This run uses the ASAP7 PDK with modified .lib files. The gates' delay, capacitance and power values were changed, so the results differ from those of the original ASAP7. The other PDK files (.lef, .gds, wire RC) are unchanged.

===== src/rtl/pipe_exe_md.sv =====
// rtl/pipe_exe_md.sv - execute stage with single-cycle ALU/JAL path and iterative unsigned multiply/divide
module pipe_exe_md #(
    parameter  int WIDTH = 32,
    parameter  int RNW   = 5,
    localparam int CNTW  = $clog2(WIDTH) + 1
) (
    input  logic             clock,
    input  logic             resetn,
    input  logic [3:0]       ealuc,
    input  logic             ealuimm,
    input  logic             eshift,
    input  logic             ejal,
    input  logic             emd_req,
    input  logic [1:0]       emd_op,
    input  logic [WIDTH-1:0] ea,
    input  logic [WIDTH-1:0] eb,
    input  logic [WIDTH-1:0] eimm,
    input  logic [WIDTH-1:0] epc4,
    input  logic [WIDTH-1:0] esa,
    input  logic [RNW-1:0]   ern0,
    output logic [RNW-1:0]   ern,
    output logic [WIDTH-1:0] ealu,
    output logic             estall,
    output logic             edz
);

    localparam int SAW = $clog2(WIDTH);

    typedef enum logic [1:0] {IDLE, BUSY, DONE} state_t;

    state_t             state;
    logic [CNTW-1:0]    cnt;
    logic [WIDTH-1:0]   opnd;
    logic [2*WIDTH-1:0] acc;
    logic [RNW-1:0]     rn_l;
    logic [1:0]         op_l;

    logic [WIDTH-1:0]   a;
    logic [WIDTH-1:0]   b;
    logic [WIDTH-1:0]   s;
    logic [SAW-1:0]     sa;
    logic [WIDTH:0]     msum;
    logic [WIDTH:0]     dsh;
    logic [WIDTH:0]     ddiff;
    logic [2*WIDTH-1:0] acc_step;
    logic               md_done;

    assign a  = eshift ? esa : ea;
    assign b  = ealuimm ? eimm : eb;
    assign sa = a[SAW-1:0];

    always_comb begin
        s = '0;
        casez (ealuc)
            4'b?000: s = a + b;
            4'b?100: s = a - b;
            4'b?001: s = a & b;
            4'b?101: s = a | b;
            4'b?010: s = a ^ b;
            4'b?110: s = b << (WIDTH / 2);
            4'b?011: s = b << sa;
            4'b0111: s = b >> sa;
            4'b1111: s = $unsigned($signed(b) >>> sa);
            default: s = '0;
        endcase
    end

    // acc holds {hi, lo}: product halves for MULU, {remainder, quotient} for DIVU
    always_comb begin
        msum  = {1'b0, acc[2*WIDTH-1:WIDTH]} + (acc[0] ? {1'b0, opnd} : '0);
        dsh   = {acc[2*WIDTH-1:WIDTH], acc[WIDTH-1]};
        ddiff = dsh - {1'b0, opnd};
        if (!op_l[1])
            acc_step = {msum, acc[WIDTH-1:1]};
        else if (!ddiff[WIDTH])
            acc_step = {ddiff[WIDTH-1:0], acc[WIDTH-2:0], 1'b1};
        else
            acc_step = {dsh[WIDTH-1:0], acc[WIDTH-2:0], 1'b0};
    end

    always_ff @(posedge clock or negedge resetn) begin
        if (!resetn) begin
            state <= IDLE;
            cnt   <= '0;
            opnd  <= '0;
            acc   <= '0;
            rn_l  <= '0;
            op_l  <= '0;
        end else begin
            case (state)
                IDLE: begin
                    if (emd_req) begin
                        state <= BUSY;
                        cnt   <= CNTW'(WIDTH);
                        opnd  <= emd_op[1] ? b : a;
                        acc   <= {{WIDTH{1'b0}}, (emd_op[1] ? a : b)};
                        rn_l  <= ern0;
                        op_l  <= emd_op;
                    end
                end
                BUSY: begin
                    acc <= acc_step;
                    cnt <= cnt - CNTW'(1);
                    if (cnt == CNTW'(1))
                        state <= DONE;
                end
                DONE:    state <= IDLE;
                default: state <= IDLE;
            endcase
        end
    end

    assign md_done = (state == DONE);
    assign estall  = (state == BUSY) || ((state == IDLE) && emd_req);
    assign ealu    = md_done ? (op_l[0] ? acc[2*WIDTH-1:WIDTH] : acc[WIDTH-1:0])
                             : (ejal ? epc4 : s);
    assign ern     = md_done ? rn_l : (ern0 | {RNW{ejal}});
    assign edz     = md_done && op_l[1] && (opnd == '0);

endmodule

===== config.mk =====
export PLATFORM = asap7
export DESIGN_NAME = pipe_exe_md
export DESIGN_NICKNAME = d
export VERILOG_FILES = /design/src/rtl/pipe_exe_md.sv
export SDC_FILE = /design/constraint.sdc
export NUM_CORES = 1
export LEC_CHECK = 0
export BC_NLDM_LIB_FILES = /design/modified/asap7sc7p5t_AO_RVT_FF_nldm_211120.lib /design/modified/asap7sc7p5t_INVBUF_RVT_FF_nldm_220122.lib /design/modified/asap7sc7p5t_OA_RVT_FF_nldm_211120.lib /design/modified/asap7sc7p5t_SIMPLE_RVT_FF_nldm_211120.lib /design/modified/asap7sc7p5t_SEQ_RVT_FF_nldm_220123.lib
export BUFFER_PORTS_ARGS = -buffer_cell BUFx3_ASAP7_75t_R
export CORE_MARGIN = 2
export CORE_UTILIZATION = 45
export CORNER = BC
export CTS_CLUSTER_SIZE = 12
export DETAILED_ROUTE_END_ITERATION = 10
export MAX_ROUTING_LAYER = M5
export PLACE_DENSITY = 0.66
export RECOVER_POWER = 25
export SLEW_MARGIN = 20
export SYNTH_ARGS = -nofsm -noshare
export SYNTH_HDL_FRONTEND = slang
export SYNTH_SLANG_ARGS = --single-unit
export TNS_END_PERCENT = 30

===== constraint.sdc =====
# times in ps, capacitances in fF
create_clock -name clock -period 1070 [get_ports clock]
set_clock_uncertainty 5 [all_clocks]
set_input_delay 53.5 -clock clock [delete_from_list [all_inputs] [get_ports clock]]
set_output_delay 53.5 -clock clock [all_outputs]
set_load 0.5 [all_outputs]

===== asap7_excerpts/config.mk =====
# Excerpt of asap7/config.mk
# A value set with ?= is a default, which the design's own settings replace.
export DONT_USE_CELLS          = *x1p*_ASAP7* *xp*_ASAP7*
export DONT_USE_CELLS          += SDF* ICG*
export MIN_ROUTING_LAYER       ?= M2
export MIN_CLK_ROUTING_LAYER   ?= M4
export MAX_ROUTING_LAYER       ?= M7

===== asap7_excerpts/tech.lef =====
# Excerpt of asap7/lef/asap7_tech_1x_201209.lef
LAYER M1
  TYPE ROUTING ;
  DIRECTION VERTICAL ;
  PITCH 0.036 ;
  WIDTH 0.018 ;
END M1
LAYER M2
  TYPE ROUTING ;
  DIRECTION HORIZONTAL ;
  WIDTH 0.018 ;
  PITCH 0.045 0.036 ;
END M2
LAYER M3
  TYPE ROUTING ;
  DIRECTION VERTICAL ;
  PITCH 0.036 ;
  WIDTH 0.018 ;
END M3
LAYER M4
  TYPE ROUTING ;
  DIRECTION HORIZONTAL ;
  PITCH 0.048 ;
  WIDTH 0.024 ;
END M4
LAYER M5
  TYPE ROUTING ;
  DIRECTION VERTICAL ;
  PITCH 0.048 ;
  WIDTH 0.024 ;
END M5
LAYER M6
  TYPE ROUTING ;
  DIRECTION HORIZONTAL ;
  PITCH 0.064 ;
  WIDTH 0.032 ;
END M6
LAYER M7
  TYPE ROUTING ;
  DIRECTION VERTICAL ;
  PITCH 0.064 ;
  WIDTH 0.032 ;
  TYPE ROUTING ;
  DIRECTION VERTICAL ;
END M7
# Excerpt of asap7/lef/asap7sc7p5t_28_R_1x_220121a.lef
SITE asap7sc7p5t
  CLASS CORE ;
  SIZE 0.054 BY 0.270 ;
END asap7sc7p5t

===== asap7_excerpts/setRC.tcl =====
# Excerpt of asap7/setRC.tcl
# kohm/um and fF/um, for estimates until the routed wires are extracted.
set_layer_rc -layer M2 -resistance 4.62311E-02 -capacitance 1.84542E-01
set_layer_rc -layer M3 -resistance 3.63251E-02 -capacitance 1.53955E-01
set_layer_rc -layer M4 -resistance 2.03083E-02 -capacitance 1.89434E-01
set_layer_rc -layer M5 -resistance 1.93005E-02 -capacitance 1.71593E-01
set_layer_rc -layer M6 -resistance 1.18619E-02 -capacitance 1.76146E-01
set_layer_rc -layer M7 -resistance 1.25311E-02 -capacitance 1.47030E-01
set_wire_rc -signal -resistance 3.23151E-02 -capacitance 1.73323E-01
set_wire_rc -clock -resistance 5.13971E-02 -capacitance 1.44549E-01

===== asap7_excerpts/modified/cells.lib =====
/* modified .lib: these are not the original PDK's values */
/* An excerpt, not the whole library; the values are the modified ones that the flow read. It holds,
   for a selection of cell families, the type with the most total area after synthesis (run 1). It
   also covers part of the worst setup path after synthesis (run 1). Some of that path's arcs have
   their delay table, with only the index points near the path's slews and loads. Of an arc's
   conditions, only those that set its delay on the path are kept. Further tables are examples, with
   their first few index points only. All files have the units and conditions of the first.
   Everything else is left out. */
/* /design/modified/asap7sc7p5t_AO_RVT_FF_nldm_211120.lib (modified) */
library (asap7sc7p5t_AO_RVT_FF_nldm_211120) {
  delay_model : table_lookup;
  capacitive_load_unit (1,ff);
  leakage_power_unit : "1pW";
  time_unit : "1ps";
  voltage_unit : "1V";
  nom_voltage : 0.77;
  lu_table_template (delay_template_7x7_x1) {
    variable_1 : input_net_transition;
    variable_2 : total_output_net_capacitance;
  }
  power_lut_template (power_template_7x7_x1) {
    variable_1 : input_transition_time;
    variable_2 : total_output_net_capacitance;
  }
  cell (AO21x1_ASAP7_75t_R) {
    area : 0.08748;
    leakage_power () {
      value : 86.1159;
    }
    pin (Y) {
      direction : output;
      function : "(A1 * A2) + (B)";
      timing () {
        related_pin : "A1";
        timing_sense : positive_unate;
        timing_type : combinational;
        cell_fall (delay_template_7x7_x1) {
          index_1 ("10, 20, 40, 80");
          index_2 ("1.44, 2.88");
          values ( \
            "16.1391, 19.5482", \
            "18.7438, 22.1593", \
            "22.576, 26.0895", \
            "28.1349, 31.5927" \
          );
        }
      }
      internal_power () {
        related_pin : "B";
        when : "(!A1 * !A2)";
        rise_power (power_template_7x7_x1) {
          index_1 ("5, 10");
          index_2 ("0.72, 1.44");
          values ( \
            "0.204283, 0.213894", \
            "0.194474, 0.202383" \
          );
        }
      }
    }
    pin (A1) {
      direction : input;
      capacitance : 0.589008;
    }
    pin (A2) {
      direction : input;
      capacitance : 0.602464;
    }
    pin (B) {
      direction : input;
      capacitance : 0.60274;
    }
  }
}
/* /design/modified/asap7sc7p5t_INVBUF_RVT_FF_nldm_220122.lib (modified) */
library (asap7sc7p5t_INVBUF_RVT_FF_nldm_211120) {
  lu_table_template (delay_template_7x7_x1) {
    variable_1 : input_net_transition;
    variable_2 : total_output_net_capacitance;
  }
  cell (BUFx2_ASAP7_75t_R) {
    area : 0.0729;
    leakage_power () {
      value : 82.6297;
    }
    pin (Y) {
      direction : output;
      function : "A";
      timing () {
        related_pin : "A";
        timing_sense : positive_unate;
        timing_type : combinational;
        cell_fall (delay_template_7x7_x1) {
          index_1 ("5, 10, 20");
          index_2 ("5.76, 11.52");
          values ( \
            "16.7021, 22.6722", \
            "18.0869, 24.0552", \
            "20.7847, 26.7168" \
          );
        }
      }
    }
    pin (A) {
      direction : input;
      capacitance : 0.605894;
    }
  }
  cell (INVx1_ASAP7_75t_R) {
    area : 0.04374;
    leakage_power () {
      value : 36.5301;
    }
    pin (Y) {
      direction : output;
      function : "!A";
      timing () {
        related_pin : "A";
        timing_sense : negative_unate;
        timing_type : combinational;
        cell_fall (delay_template_7x7_x1) {
          index_1 ("20, 40");
          index_2 ("0.72, 1.44");
          values ( \
            "5.06015, 6.90894", \
            "6.35869, 8.85136" \
          );
        }
      }
    }
    pin (A) {
      direction : input;
      capacitance : 0.813622;
    }
  }
}
/* /design/modified/asap7sc7p5t_OA_RVT_FF_nldm_211120.lib (modified) */
library (asap7sc7p5t_OA_RVT_FF_nldm_211120) {
  lu_table_template (delay_template_7x7_x1) {
    variable_1 : input_net_transition;
    variable_2 : total_output_net_capacitance;
  }
  cell (OA211x2_ASAP7_75t_R) {
    area : 0.11664;
    leakage_power () {
      value : 91.1921;
    }
    pin (Y) {
      direction : output;
      function : "(A1 * B * C) + (A2 * B * C)";
      timing () {
        related_pin : "C";
        timing_sense : positive_unate;
        timing_type : combinational;
        when : "(A1 * A2 * B)";
        cell_fall (delay_template_7x7_x1) {
          index_1 ("5, 10, 20");
          index_2 ("1.44, 2.88, 5.76");
          values ( \
            "27.6866, 30.6491, 35.3558", \
            "29.244, 32.2201, 36.9398", \
            "32.5903, 35.5714, 40.2757" \
          );
        }
      }
    }
    pin (A1) {
      direction : input;
      capacitance : 0.579048;
    }
    pin (A2) {
      direction : input;
      capacitance : 0.610348;
    }
    pin (B) {
      direction : input;
      capacitance : 0.467608;
    }
    pin (C) {
      direction : input;
      capacitance : 0.478569;
    }
  }
}
/* /design/modified/asap7sc7p5t_SIMPLE_RVT_FF_nldm_211120.lib (modified) */
library (asap7sc7p5t_SIMPLE_RVT_FF_nldm_250407) {
  lu_table_template (delay_template_7x7) {
    variable_1 : input_net_transition;
    variable_2 : total_output_net_capacitance;
  }
  power_lut_template (power_template_7x7) {
    variable_1 : input_transition_time;
    variable_2 : total_output_net_capacitance;
  }
  cell (AND2x2_ASAP7_75t_R) {
    area : 0.08748;
    cell_leakage_power : 88.6478;
    leakage_power () {
      value : 88.6478;
    }
    pin (Y) {
      direction : output;
      function : "(A * B)";
    }
    pin (A) {
      direction : input;
      capacitance : 0.480698;
    }
    pin (B) {
      direction : input;
      capacitance : 0.490459;
    }
  }
  cell (AND2x4_ASAP7_75t_R) {
    area : 0.1458;
    pin (Y) {
      direction : output;
      function : "(A * B)";
      timing () {
        related_pin : "A";
        timing_sense : positive_unate;
        timing_type : combinational;
        cell_fall (delay_template_7x7) {
          index_1 ("5, 10");
          index_2 ("2.88, 5.76, 11.52");
          values ( \
            "12.9874, 15.0177, 18.491", \
            "14.5331, 16.5638, 20.0391" \
          );
        }
      }
    }
    pin (A) {
      direction : input;
      capacitance : 0.959047;
    }
    pin (B) {
      direction : input;
      capacitance : 0.924205;
    }
  }
  cell (FAx1_ASAP7_75t_R) {
    area : 0.20412;
    pin (CON) {
      direction : output;
      function : "(!A * !B) + (!A * !CI) + (!B * !CI)";
      timing () {
        related_pin : "B";
        timing_sense : negative_unate;
        timing_type : combinational;
        when : "(!A * CI)";
        cell_rise (delay_template_7x7) {
          index_1 ("10, 20, 40");
          index_2 ("0.72, 1.44, 2.88");
          values ( \
            "12.073, 14.9534, 20.53", \
            "14.256, 17.136, 22.7526", \
            "18.1271, 21.5303, 27.3735" \
          );
        }
      }
    }
    pin (SN) {
      direction : output;
      function : "(A * B * !CI) + (A * !B * CI) + (!A * B * CI) + (!A * !B * !CI)";
    }
    pin (A) {
      direction : input;
      capacitance : 2.14544;
    }
    pin (B) {
      direction : input;
      capacitance : 2.35408;
    }
    pin (CI) {
      direction : input;
      capacitance : 1.73385;
    }
  }
  cell (MAJx2_ASAP7_75t_R) {
    area : 0.13122;
    cell_leakage_power : 139.002;
    leakage_power () {
      value : 139.002;
    }
    pin (Y) {
      direction : output;
      function : "(A * B) + (A * C) + (B * C)";
    }
    pin (A) {
      direction : input;
      capacitance : 0.693093;
    }
    pin (B) {
      direction : input;
      capacitance : 1.31323;
    }
    pin (C) {
      direction : input;
      capacitance : 1.13091;
    }
  }
  cell (NAND2x1_ASAP7_75t_R) {
    area : 0.08748;
    cell_leakage_power : 126.329;
    leakage_power () {
      value : 126.329;
    }
    pin (Y) {
      direction : output;
      function : "(!A) + (!B)";
      timing () {
        related_pin : "A";
        timing_sense : negative_unate;
        timing_type : combinational;
        cell_rise (delay_template_7x7) {
          index_1 ("5, 10");
          index_2 ("0.72, 1.44");
          values ( \
            "7.52229, 9.46448", \
            "9.11216, 11.066" \
          );
        }
      }
    }
    pin (A) {
      direction : input;
      capacitance : 0.841604;
    }
    pin (B) {
      direction : input;
      capacitance : 0.842829;
    }
  }
  cell (NOR2x1_ASAP7_75t_R) {
    area : 0.08748;
    cell_leakage_power : 80.7363;
    leakage_power () {
      value : 80.7363;
    }
    pin (Y) {
      direction : output;
      function : "(!A * !B)";
      timing () {
        related_pin : "A";
        timing_sense : negative_unate;
        timing_type : combinational;
        cell_rise (delay_template_7x7) {
          index_1 ("5, 10");
          index_2 ("0.72, 1.44");
          values ( \
            "6.58985, 8.42458", \
            "7.77353, 9.66682" \
          );
        }
      }
    }
    pin (A) {
      direction : input;
      capacitance : 0.893341;
    }
    pin (B) {
      direction : input;
      capacitance : 0.905436;
    }
  }
  cell (OR2x2_ASAP7_75t_R) {
    area : 0.08748;
    cell_leakage_power : 129.227;
    leakage_power () {
      value : 129.227;
    }
    pin (Y) {
      direction : output;
      function : "(A) + (B)";
    }
    pin (A) {
      direction : input;
      capacitance : 0.688943;
    }
    pin (B) {
      direction : input;
      capacitance : 0.68645;
    }
  }
  cell (OR5x1_ASAP7_75t_R) {
    area : 0.11664;
    pin (Y) {
      direction : output;
      function : "(A) + (B) + (C) + (D) + (E)";
      timing () {
        related_pin : "A";
        timing_sense : positive_unate;
        timing_type : combinational;
        cell_fall (delay_template_7x7) {
          index_1 ("10, 20");
          index_2 ("0.72, 1.44, 2.88");
          values ( \
            "16.7831, 18.8513, 22.1993", \
            "18.4144, 20.4822, 23.823" \
          );
        }
      }
    }
    pin (A) {
      direction : input;
      capacitance : 0.680808;
    }
    pin (B) {
      direction : input;
      capacitance : 0.626974;
    }
    pin (C) {
      direction : input;
      capacitance : 0.624569;
    }
    pin (D) {
      direction : input;
      capacitance : 0.625056;
    }
    pin (E) {
      direction : input;
      capacitance : 0.673979;
    }
  }
  cell (TIEHIx1_ASAP7_75t_R) {
    area : 0.04374;
    cell_leakage_power : 1.48754;
    leakage_power () {
      value : 1.48754;
    }
    pin (H) {
      direction : output;
      function : "1";
    }
  }
  cell (XNOR2x1_ASAP7_75t_R) {
    area : 0.17496;
    pin (Y) {
      direction : output;
      function : "(A * B) + (!A * !B)";
      timing () {
        related_pin : "B";
        timing_sense : positive_unate;
        timing_type : combinational;
        when : "A";
        cell_fall (delay_template_7x7) {
          index_1 ("5, 10, 20");
          index_2 ("0.72, 1.44");
          values ( \
            "12.7984, 14.541", \
            "14.4769, 16.2106", \
            "17.4439, 19.1772" \
          );
        }
      }
    }
    pin (A) {
      direction : input;
      capacitance : 1.9334;
    }
    pin (B) {
      direction : input;
      capacitance : 1.95413;
    }
  }
  cell (XNOR2x2_ASAP7_75t_R) {
    area : 0.16038;
    cell_leakage_power : 152.821;
    leakage_power () {
      value : 152.821;
    }
    pin (Y) {
      direction : output;
      function : "(A * B) + (!A * !B)";
      internal_power () {
        related_pin : "B";
        rise_power (power_template_7x7) {
          index_1 ("5, 10");
          index_2 ("1.44, 2.88");
          values ( \
            "1.9347, 1.96523", \
            "1.91622, 1.94493" \
          );
        }
      }
    }
    pin (A) {
      direction : input;
      capacitance : 1.24458;
    }
    pin (B) {
      direction : input;
      capacitance : 1.16649;
    }
  }
}
/* /design/modified/asap7sc7p5t_SEQ_RVT_FF_nldm_220123.lib (modified) */
library (asap7sc7p5t_SEQ_RVT_FF_nldm_220123) {
  lu_table_template (delay_template_7x7) {
    variable_1 : input_net_transition;
    variable_2 : total_output_net_capacitance;
  }
  power_lut_template (passive_power_template_7x1) {
    variable_1 : input_transition_time;
  }
  cell (DFFASRHQNx1_ASAP7_75t_R) {
    area : 0.37908;
    leakage_power () {
      value : 160.164;
    }
    pin (QN) {
      direction : output;
      function : "IQN";
      timing () {
        related_pin : "CLK";
        timing_sense : non_unate;
        timing_type : rising_edge;
        cell_rise (delay_template_7x7) {
          index_1 ("5, 10, 20");
          index_2 ("0.72, 1.44, 2.88");
          values ( \
            "33.6189, 36.833, 42.1379", \
            "34.9977, 38.2209, 43.5284", \
            "37.4618, 40.6854, 45.9924" \
          );
        }
      }
    }
    pin (CLK) {
      direction : input;
      capacitance : 0.392459;
      internal_power () {
        when : "(!D * !RESETN * !SETN * !QN)";
        rise_power (passive_power_template_7x1) {
          index_1 ("5, 10");
          values ( \
            "0.44823, 0.441744" \
          );
        }
      }
    }
    pin (D) {
      direction : input;
      capacitance : 0.486275;
    }
    pin (RESETN) {
      direction : input;
      capacitance : 0.626269;
    }
    pin (SETN) {
      direction : input;
      capacitance : 0.908279;
    }
    ff (IQN,IQNN) {
      clear : "!SETN";
      clocked_on : "CLK";
      next_state : "!D";
      preset : "!RESETN";
    }
  }
}

Results with the modified .lib:
The excerpt's cells in the synthesized netlist (run 1)
{"cell": "DFFASRHQNx1", "n": 111, "total_area_um2": 42.078}
{"cell": "AO21x1", "n": 413, "total_area_um2": 36.129}
{"cell": "XNOR2x2", "n": 189, "total_area_um2": 30.312}
{"cell": "AND2x2", "n": 274, "total_area_um2": 23.970}
{"cell": "OA211x2", "n": 170, "total_area_um2": 19.829}
{"cell": "BUFx2", "n": 265, "total_area_um2": 19.318}
{"cell": "NAND2x1", "n": 204, "total_area_um2": 17.846}
{"cell": "MAJx2", "n": 97, "total_area_um2": 12.728}
{"cell": "OR2x2", "n": 123, "total_area_um2": 10.760}
{"cell": "NOR2x1", "n": 122, "total_area_um2": 10.673}
{"cell": "INVx1", "n": 189, "total_area_um2": 8.267}
{"cell": "OR5x1", "n": 12, "total_area_um2": 1.400}
{"cell": "XNOR2x1", "n": 7, "total_area_um2": 1.225}
{"cell": "FAx1", "n": 3, "total_area_um2": 0.612}
{"cell": "AND2x4", "n": 1, "total_area_um2": 0.146}
{"cell": "TIEHIx1", "n": 1, "total_area_um2": 0.044}
{"cell": "other types (33)", "n": 809, "total_area_um2": 94.522}
{"cell": "all cells", "n": 2990, "total_area_um2": 329.858}

Slew, load and delay along the worst setup path after synthesis (run 1)
Ideal clock, no wire load.
{"block": "synth_launch", "path_type": "input to output", "port_arrival_ps": 53.5}
{"cell": "INVx2", "arc": "A->Y", "edges": "rise->fall", "input_slew_ps": 0.0, "fanout": 7, "load_fF": 4.32, "arc_delay_ps": 4.3, "out_arrival_ps": 57.8}
{"cell": "BUFx2", "arc": "A->Y", "edges": "fall->fall", "input_slew_ps": 7.4, "fanout": 10, "load_fF": 7.28, "arc_delay_ps": 18.9, "out_arrival_ps": 76.8}
{"cell": "BUFx3", "arc": "A->Y", "edges": "fall->fall", "input_slew_ps": 18.0, "fanout": 10, "load_fF": 7.03, "arc_delay_ps": 18.6, "out_arrival_ps": 95.4}
{"cell": "BUFx2", "arc": "A->Y", "edges": "fall->fall", "input_slew_ps": 12.9, "fanout": 10, "load_fF": 9.41, "arc_delay_ps": 22.6, "out_arrival_ps": 118.0}
{"cell": "AO21x1", "arc": "A1->Y", "edges": "fall->fall", "input_slew_ps": 22.5, "fanout": 3, "load_fF": 1.86, "arc_delay_ps": 20.2, "out_arrival_ps": 138.2}
{"cell": "BUFx2", "arc": "A->Y", "edges": "fall->fall", "input_slew_ps": 11.5, "fanout": 10, "load_fF": 6.69, "arc_delay_ps": 19.5, "out_arrival_ps": 157.7}
{"cell": "AND2x2", "arc": "A->Y", "edges": "fall->fall", "input_slew_ps": 16.8, "fanout": 5, "load_fF": 4.72, "arc_delay_ps": 21.3, "out_arrival_ps": 179.0}
{"cell": "FAx1", "arc": "B->CON", "edges": "fall->rise", "input_slew_ps": 13.8, "fanout": 2, "load_fF": 2.05, "arc_delay_ps": 18.1, "out_arrival_ps": 197.2}
{"cell": "INVx1", "arc": "A->Y", "edges": "rise->fall", "input_slew_ps": 29.8, "fanout": 2, "load_fF": 1.24, "arc_delay_ps": 7.3, "out_arrival_ps": 204.4}
{"cell": "OA211x2", "arc": "A1->Y", "edges": "fall->fall", "input_slew_ps": 8.8, "fanout": 3, "load_fF": 1.90, "arc_delay_ps": 24.5, "out_arrival_ps": 229.0}
{"cell": "OA211x2", "arc": "A1->Y", "edges": "fall->fall", "input_slew_ps": 12.7, "fanout": 3, "load_fF": 2.24, "arc_delay_ps": 26.0, "out_arrival_ps": 255.0}
{"cell": "OR5x1", "arc": "A->Y", "edges": "fall->fall", "input_slew_ps": 13.6, "fanout": 1, "load_fF": 0.94, "arc_delay_ps": 18.0, "out_arrival_ps": 273.0}
{"cell": "AND2x4", "arc": "A->Y", "edges": "fall->fall", "input_slew_ps": 8.2, "fanout": 4, "load_fF": 3.12, "arc_delay_ps": 14.1, "out_arrival_ps": 287.1}
{"cell": "OA211x2", "arc": "A1->Y", "edges": "fall->fall", "input_slew_ps": 6.8, "fanout": 4, "load_fF": 4.42, "arc_delay_ps": 28.5, "out_arrival_ps": 315.6}
{"cell": "XNOR2x1", "arc": "B->Y", "edges": "fall->fall", "input_slew_ps": 19.0, "fanout": 1, "load_fF": 0.54, "arc_delay_ps": 16.7, "out_arrival_ps": 332.3}
{"cell": "AO221x1", "arc": "B1->Y", "edges": "fall->fall", "input_slew_ps": 9.3, "fanout": 1, "load_fF": 0.47, "arc_delay_ps": 17.2, "out_arrival_ps": 349.5}
{"cell": "OA211x2", "arc": "C->Y", "edges": "fall->fall", "input_slew_ps": 6.8, "fanout": 1, "load_fF": 0.60, "arc_delay_ps": 26.5, "out_arrival_ps": 376.1}
{"cell": "AO21x2", "arc": "B->Y", "edges": "fall->fall", "input_slew_ps": 9.3, "fanout": 1, "load_fF": 0.50, "arc_delay_ps": 15.8, "out_arrival_ps": 391.8}
{"block": "synth_path_end", "arrival_time_ps": 391.8, "required_time_ps": 1011.5, "path_slack_ps": 619.7}

Results with the modified .lib:
==> results.py, run 1 <==
metrics = {
    "yosys": {
        "synth_compound_area_share_pct": 34.8,
        "ys_warn_count": 1,
        "synthAdderAreaFrac_pct": 4.04,
        "synth_area_per_cell_um2": 0.110,
        "syn_area_um2": 330,
        "ys_seq_area_share_pct": 12.8,
        "netlist_instances": 2990,
        "yosys.area_share.simple_pct": 27.9,
        "synth-xor-area-share_pct": 11.9,
        "yosys.cell_types.count": 49,
        "synth_comb_area_leader": "compound AO/OA/AOI/OAI gates",
        "ys_ff_latch": 111,
    },
    "min_path": {
        "min_to": "op_l[0]$_DFFE_PN0P_",
        "min_path_cells": 3,
        "min-delay-start": "emd_op[0]",
        "hp-class": "input pin to register",
    },
    "setup_path": {
        "critPathKind": "input pin to primary output",
        "reg2reg_to": "acc[61]$_DFFE_PN0P_",
        "r2r.worst_path.cells": 16,
        "reg2reg_slack_ps": 632,
        "cp.required_ps": 1012,
        "path_max_fanout": 64,
        "regToRegStartpoint": "acc[0]$_DFFE_PN0P_",
        "slowest_delay_ps": 68,
        "cp.arrival_ps": 620,
        "slowest_stage": "INVx1",
        "startpoint_type": "input pin",
        "cp-end-kind": "primary output",
        "path_cells": "BUFx3 > INVx1 > AO21x1 > BUFx3 > INVx1 > BUFx3 > FAx1 > INVx1 > OA211x2 > OA211x2 > OR5x1 > AND2x4 > OA211x2 > XNOR2x1 > AO221x1 > OA211x2 > AO21x2 > BUFx3",
    },
    "pwr": {
        "ir_drop_mv": 1.23,
        "powerDensity_nw_per_um2": 4010,
        "power.internal_mw": 0.895,
        "seq_power_share_pct": 17.9,
        "p_clk_share_pct": 7.6,
        "switching_share_pct": 35.3,
        "finalPower_mw": 1.38,
        "switchingPower_mw": 0.488,
        "p_leak_nw": 245,
        "combPwrFrac_pct": 74.5,
    },
    "placement": {
        "pre_cts_slack_ps": 414,
        "gp_congestion": 0.793,
        "dp_hpwl_mm": 8.67,
        "io_buffer_count": 215,
        "dp_cells": 3309,
    },
    "die": {
        "die_w_um": 31.1,
        "fp.dieH_um": 31.1,
        "rows": 99,
        "dieArea_um2": 966,
        "coreArea_um2": 722,
        "start_util_pct": 45.7,
        "pin_count": 216,
    },
    "global_routing": {
        "grt_pass1_vias": 25900,
        "track_usage_pct": 17.2,
        "grt_max_degree": 77,
        "grt_pass1_wl_mm": 15.9,
        "overflow": 0,
    },
    "finish": {
        "layout.nets": 3252,
        "drive_above_1_share_pct": 44.3,
        "antenna_cells": 0,
        "layout_common_cells": "AO21x1 (413), AND2x2 (274), BUFx3 (230)",
        "stdcell_count": 3325,
        "areaGrowthSynthToFinish_pct": 4.49,
        "layout_commonest_cell": "AO21x1",
    },
    "drt": {
        "dr.pass1.iters": 4,
        "wl_per_cell_um": 3.35,
        "drc_errors": 0,
        "ant_nets": 0,
        "vias": 29900,
        "wl_mm": 11.2,
        "first_iter_violations": 830,
        "viasPerCell": 8.99,
    },
    "clock_tree": {
        "cts_setup_buffers": 0,
        "cts_buffer_depth": 2,
        "clkLatencyLatePin_ps": 40,
        "clock_sinks": 111,
        "path_clk_slew_ps": 13,
        "root_buffer": "BUFx8",
        "htreeDepth": 3,
        "hold_buffers": 0,
        "cts_tree": "built",
        "cts_made_buffers": 9,
        "postCtsResizedCells": 0,
    },
    "run": {
        "max_cap_viol_count": 0,
    },
    "run_status": {
        "status": "finished clean",
    },
    "sta": {
        "worst_pin_slew_ps": 237,
        "hold_violations": 0,
        "relSlewSlack_pct": 26.0,
        "period_needed_ps": 679,
        "finalSetupTns_ps": 0,
        "fin_crit_sh_pct": 63.4,
        "setup_slack_ps": 391,
        "setup_viol": 0,
        "rsz0062_at_grt": "false",
        "drv_slew": 0,
        "fmax_mhz": 1470,
    },
}
==> flip-flops by register name, indices dropped and copies added (netlist names) <==
| signal | flops |
|---|---|
| acc | 64 |
| cnt | 6 |
| op_l | 2 |
| opnd | 32 |
| rn_l | 5 |
| state | 2 |
==> per-layer routing <==
metal	up-vias	wire length, µm	global-route usage [%]
M6	0	0	-
M1	10600	-	-
M5	0	569	4.24
M2	16300	3650	28.8
M7	-	0	-
M4	324	1630	4.67
M3	2692	5300	26.7
==> worst max path at each step <==
stage | start | to | slack (ps) | depth (start not counted)
finish | eshift | ealu[20] | 391 | 18
global route | eshift | ealu[20] | 383 | 18
CTS | eshift | ealu[20] | 415 | 18
detailed placement | eshift | ealu[20] | 414 | 18
global placement | eshift | ealu[20] | 422 | 18
floorplan | ealuimm | ealu[20] | 620 | 18
==> logic make-up after synthesis <==
| logic type | Yosys count |
|---|---|
| AOI/OAI and AO/OA | 1050 |
| and+or+nand+nor | 1021 |
| buffers and inverters | 464 |
| xor gates and xnor gates | 243 |
| DFF | 111 |
| adders and majority gates | 100 |
| other | 1 |
==> per-stage QoR <==
| stage | area [µm²] | hold WS [ps] | utilization (%) |
|---|---|---|---|
| floorplan | 335 | 32.3 | - |
| global placement | 342 | 33.3 | 47.4 |
| detailed placement | 343 | 33.9 | 47.5 |
| CTS | 345 | 19.6 | 47.8 |
| global route | 345 | 25.9 | 47.8 |
| finish | 345 | 29.0 | 47.8 |
==> critical path, delay by kind of cell <==
family                     cells  cell delay (ps)
and+or+nand+nor                2               33
AOI/OAI and AO/OA              7              176
buffers and inverters          7              245
xor gates and xnor gates       1               19
adders and majority gates      1               32
==> layout make-up <==
type	instances	area [µm²]
clock inverters	6	0.408
repair buffers	235	20.9
well taps	248	7.23
flip-flops and latches	111	42.1
inverters	190	8.33
tie cells	111	4.86
clock buffers	10	1.65
fillers	3925	377
multi-input cells	2414	259
==> power by group through the flow <==
stage	clock, mW	combinational, mW	sequential [mW]
2_1_floorplan	0	0.938	0.224
3_5_place_dp	0	1.02	0.251
4_1_cts	0.105	1.02	0.247
5_1_grt	0.110	1.05	0.250
6_report	0.105	1.03	0.248
3_3_place_gp	0	1.01	0.250
==> cell usage after synthesis (all sizes together) <==
library cell	number	share of area (%)
OA222	1	0.053
AO31	2	0.14
AO211	3	0.21
AOI211	16	0.85
AO222	13	0.69
AOI22	10	0.44
TIEHI	1	0.013
OA21	163	5.0
FA	3	0.19
AND4	38	1.2
AOI221	5	0.31
NAND2	204	5.4
XNOR2	196	9.6
OR5	12	0.42
OA221	3	0.21
XOR2	47	2.3
AND5	4	0.14
AO21	414	11
AND2	275	7.3
AO33	2	0.088
OA31	9	0.60
OA211	170	6.0
OA33	7	0.31
INV	190	2.5
AOI21	74	2.6
OA22	7	0.31
BUF	274	6.1
MAJ	97	3.9
NOR3	10	0.49
DFFASRHQN	111	13
AO221	51	2.3
NOR2	123	3.3
OR4	25	0.77
OR3	112	3.0
OR2	123	3.3
NAND3	7	0.34
OAI21	40	1.4
AO32	43	1.5
OAI22	9	0.40
AND3	88	2.3
AO22	8	0.32
Note: power is estimated with default switching activity, not from simulation.
==> run 2, diff against run 1 <==
==> constraint.sdc (replaced) <==
# times in ps, capacitances in fF
create_clock -name clock -period 684 [get_ports clock]
set_clock_uncertainty 5 [all_clocks]
set_input_delay 34.2 -clock clock [delete_from_list [all_inputs] [get_ports clock]]
set_output_delay 34.2 -clock clock [all_outputs]
set_load 0.5 [all_outputs]
Results with the modified .lib:
==> run 2 against run 1 <==
  * Via count grew 0.48%
  * First-iteration DRC count grew 11%
  * Routed wire length shrank 0.96%
  * Register-to-register slack lost 410 ps
  * Sequential cell count is the same
  * Largest cell class unchanged
  * Largest power group unchanged
==> results.py, run 2 (synthesis results as in run 1) <==
metrics = {
    "global_routing": {
        "track_usage_pct": 16.9,
        "grt_max_degree": 77,
        "overflow": 0,
        "grt_pass1_wl_mm": 15.7,
        "grt_pass1_vias": 25700,
    },
    "finish": {
        "layout.nets": 3257,
        "reg_top3": "acc x64, opnd x32, cnt x6",
        "antenna_cells": 0,
        "drive_above_1_share_pct": 44.4,
        "areaGrowthSynthToFinish_pct": 4.75,
        "largest_reg_flops": 64,
        "layout_commonest_cell": "AO21x1",
        "layout_common_cells": "AO21x1 (413), AND2x2 (274), BUFx3 (235)",
        "fillCellCount": 3908,
        "regMostFlops": "acc",
    },
    "clock_tree": {
        "cts_made_buffers": 9,
        "root_buffer": "BUFx8",
        "clkLatencyLatePin_ps": 40,
        "cts_tree": "built",
        "clock_sinks": 111,
        "cts_buffer_depth": 2,
        "path_clk_slew_ps": 13,
        "postCtsResizedCells": 0,
        "htreeDepth": 3,
    },
    "drt": {
        "wl_mm": 11.0,
        "vias": 30100,
        "drc_errors": 0,
        "wl_per_cell_um": 3.32,
        "viasPerCell": 9.02,
        "ant_nets": 0,
        "first_iter_violations": 923,
        "dr.pass1.iters": 4,
    },
    "pwr": {
        "p_clk_share_pct": 8.7,
        "ir_drop_mv": 1.75,
        "p_leak_nw": 246,
        "switchingPower_mw": 0.769,
        "power.internal_mw": 1.43,
        "powerDensity_nw_per_um2": 6350,
        "switching_share_pct": 35.0,
        "combPwrFrac_pct": 73.5,
        "seq_power_share_pct": 17.8,
    },
    "min_path": {
        "hp-class": "input pin to register",
    },
    "sta": {
        "fmax_mhz": 1890,
        "setup_viol": 0,
        "worst_pin_slew_ps": 230,
        "drv_slew": 0,
        "rsz0062_at_grt": "false",
        "hold_ws_ps": 9.36,
        "hold_violations": 0,
        "finalSetupTns_ps": 0,
        "relSlewSlack_pct": 28.1,
        "fin_crit_sh_pct": 77.2,
        "period_needed_ps": 528,
    },
    "setup_path": {
        "cp.required_ps": 645,
        "crit_top_cell": "OA211x2",
        "critPathKind": "input pin to primary output",
        "slowest_stage": "OR4x1",
        "crit_family": "compound AO/OA/AOI/OAI gates",
        "startpoint_type": "input pin",
        "cp-end-kind": "primary output",
        "path_max_fanout": 52,
        "path_cells": "BUFx3 > INVx2 > AO21x1 > OR4x1 > OR3x1 > OR5x1 > OA211x2 > XOR2x2 > NAND2x1 > OA21x2 > OA211x2 > XNOR2x1 > AO21x1 > OA211x2 > BUFx3",
        "slowest_delay_ps": 53,
        "reg2reg_slack_ps": 221,
        "crit_buf_inv": 3,
        "cp.arrival_ps": 489,
    },
    "placement": {
        "dp_hpwl_mm": 8.74,
        "gp_congestion": 0.810,
        "io_buffer_count": 215,
    },
    "die": {
        "pin_count": 216,
        "rows": 99,
        "start_util_pct": 45.7,
        "coreArea_um2": 722,
        "dieArea_um2": 966,
        "die_w_um": 31.1,
        "fp.dieH_um": 31.1,
    },
    "run_status": {
        "status": "finished clean",
    },
    "run": {
        "max_cap_viol_count": 0,
    },
}
-- run 2: path summary, 6_finish.rpt --
kind / cells past startpoint / from / endpoint
min in group asynchronous: 2 / resetn / opnd[9]$_DFFE_PN0P_
worst min-delay path: 3 / emd_op[0] / op_l[0]$_DFFE_PN0P_
worst max register to register: 16 / acc[31]$_DFFE_PN0P_ / acc[61]$_DFFE_PN0P_
max in group asynchronous: 3 / resetn / rn_l[2]$_DFFE_PN0P_
worst max-delay path: 15 / ealuimm / ealu[26]
worst min register to register: 2 / cnt[2]$_DFFE_PN0P_ / cnt[2]$_DFFE_PN0P_
-- run 2: through the flow --
step	util (%)	total power, mW	cell area, µm²	instances	setup slack, ps
after floorplan	-	1.82	335	3100	264
after global placement	47.4	1.98	342	3311	171
after detailed placement	47.5	1.99	343	3313	164
after CTS	47.9	2.17	346	3330	164
after global routing	47.9	2.24	346	3330	146
final	47.9	2.19	346	3330	156
-- run 2: power by group through the flow --
| stage | Clock [mW] | Combinational [mW] | Sequential (mW) |
|---|---|---|---|
| finish | 0.190 | 1.61 | 0.391 |
| global route | 0.196 | 1.65 | 0.393 |
| CTS | 0.190 | 1.59 | 0.390 |
| detailed placement | 0 | 1.59 | 0.395 |
| global placement | 0 | 1.58 | 0.394 |
| floorplan | 0 | 1.47 | 0.351 |
-- run 2: metal layers --
| metal | wire length, µm | track usage (%) | share of wire [%] | vias up |
|---|---|---|---|---|
| M1 | - | - | - | 10600 |
| M2 | 3680 | 28.8 | 33 | 16500 |
| M7 | 0 | - | 0 | - |
| M5 | 409 | 3.06 | 3.7 | 0 |
| M4 | 1440 | 3.29 | 13 | 286 |
| M6 | 0 | - | 0 | 0 |
| M3 | 5510 | 27.7 | 50 | 2620 |
-- run 2: layout make-up --
type / instances / area, µm² / share of cell area [%]
well taps: 248 / 7.23 / 2.09
inverters: 190 / 8.33 / 2.41
tie cells: 111 / 4.86 / 1.41
flip-flops and latches: 111 / 42.1 / 12.2
clock inverters: 6 / 0.423 / 0.122
clock buffers: 10 / 2.01 / 0.582
multi-input cells: 2414 / 259 / 75.0
repair buffers: 240 / 21.4 / 6.20
-- run 2: worst register-to-register path: stages, from the launching register on --
cell         delay [ps]
DFFASRHQNx1          56
NAND2x1              25
INVx1                 9
FAx1                 19
MAJx2                17
MAJx2                16
AOI221x1             23
OAI21x1              32
AO21x1               23
AO21x1               21
AOI211x1             72
BUFx3                52
AND3x1               25
INVx1                 4
OA21x2               15
AND4x1               21
AO221x1              15
-- run 2: repair_timing --
action,CTS,global route
endpoints found under the setup margin,0,0
setup buffers,0,0
hold buffers,1,0
endpoints found under the hold margin,7,0
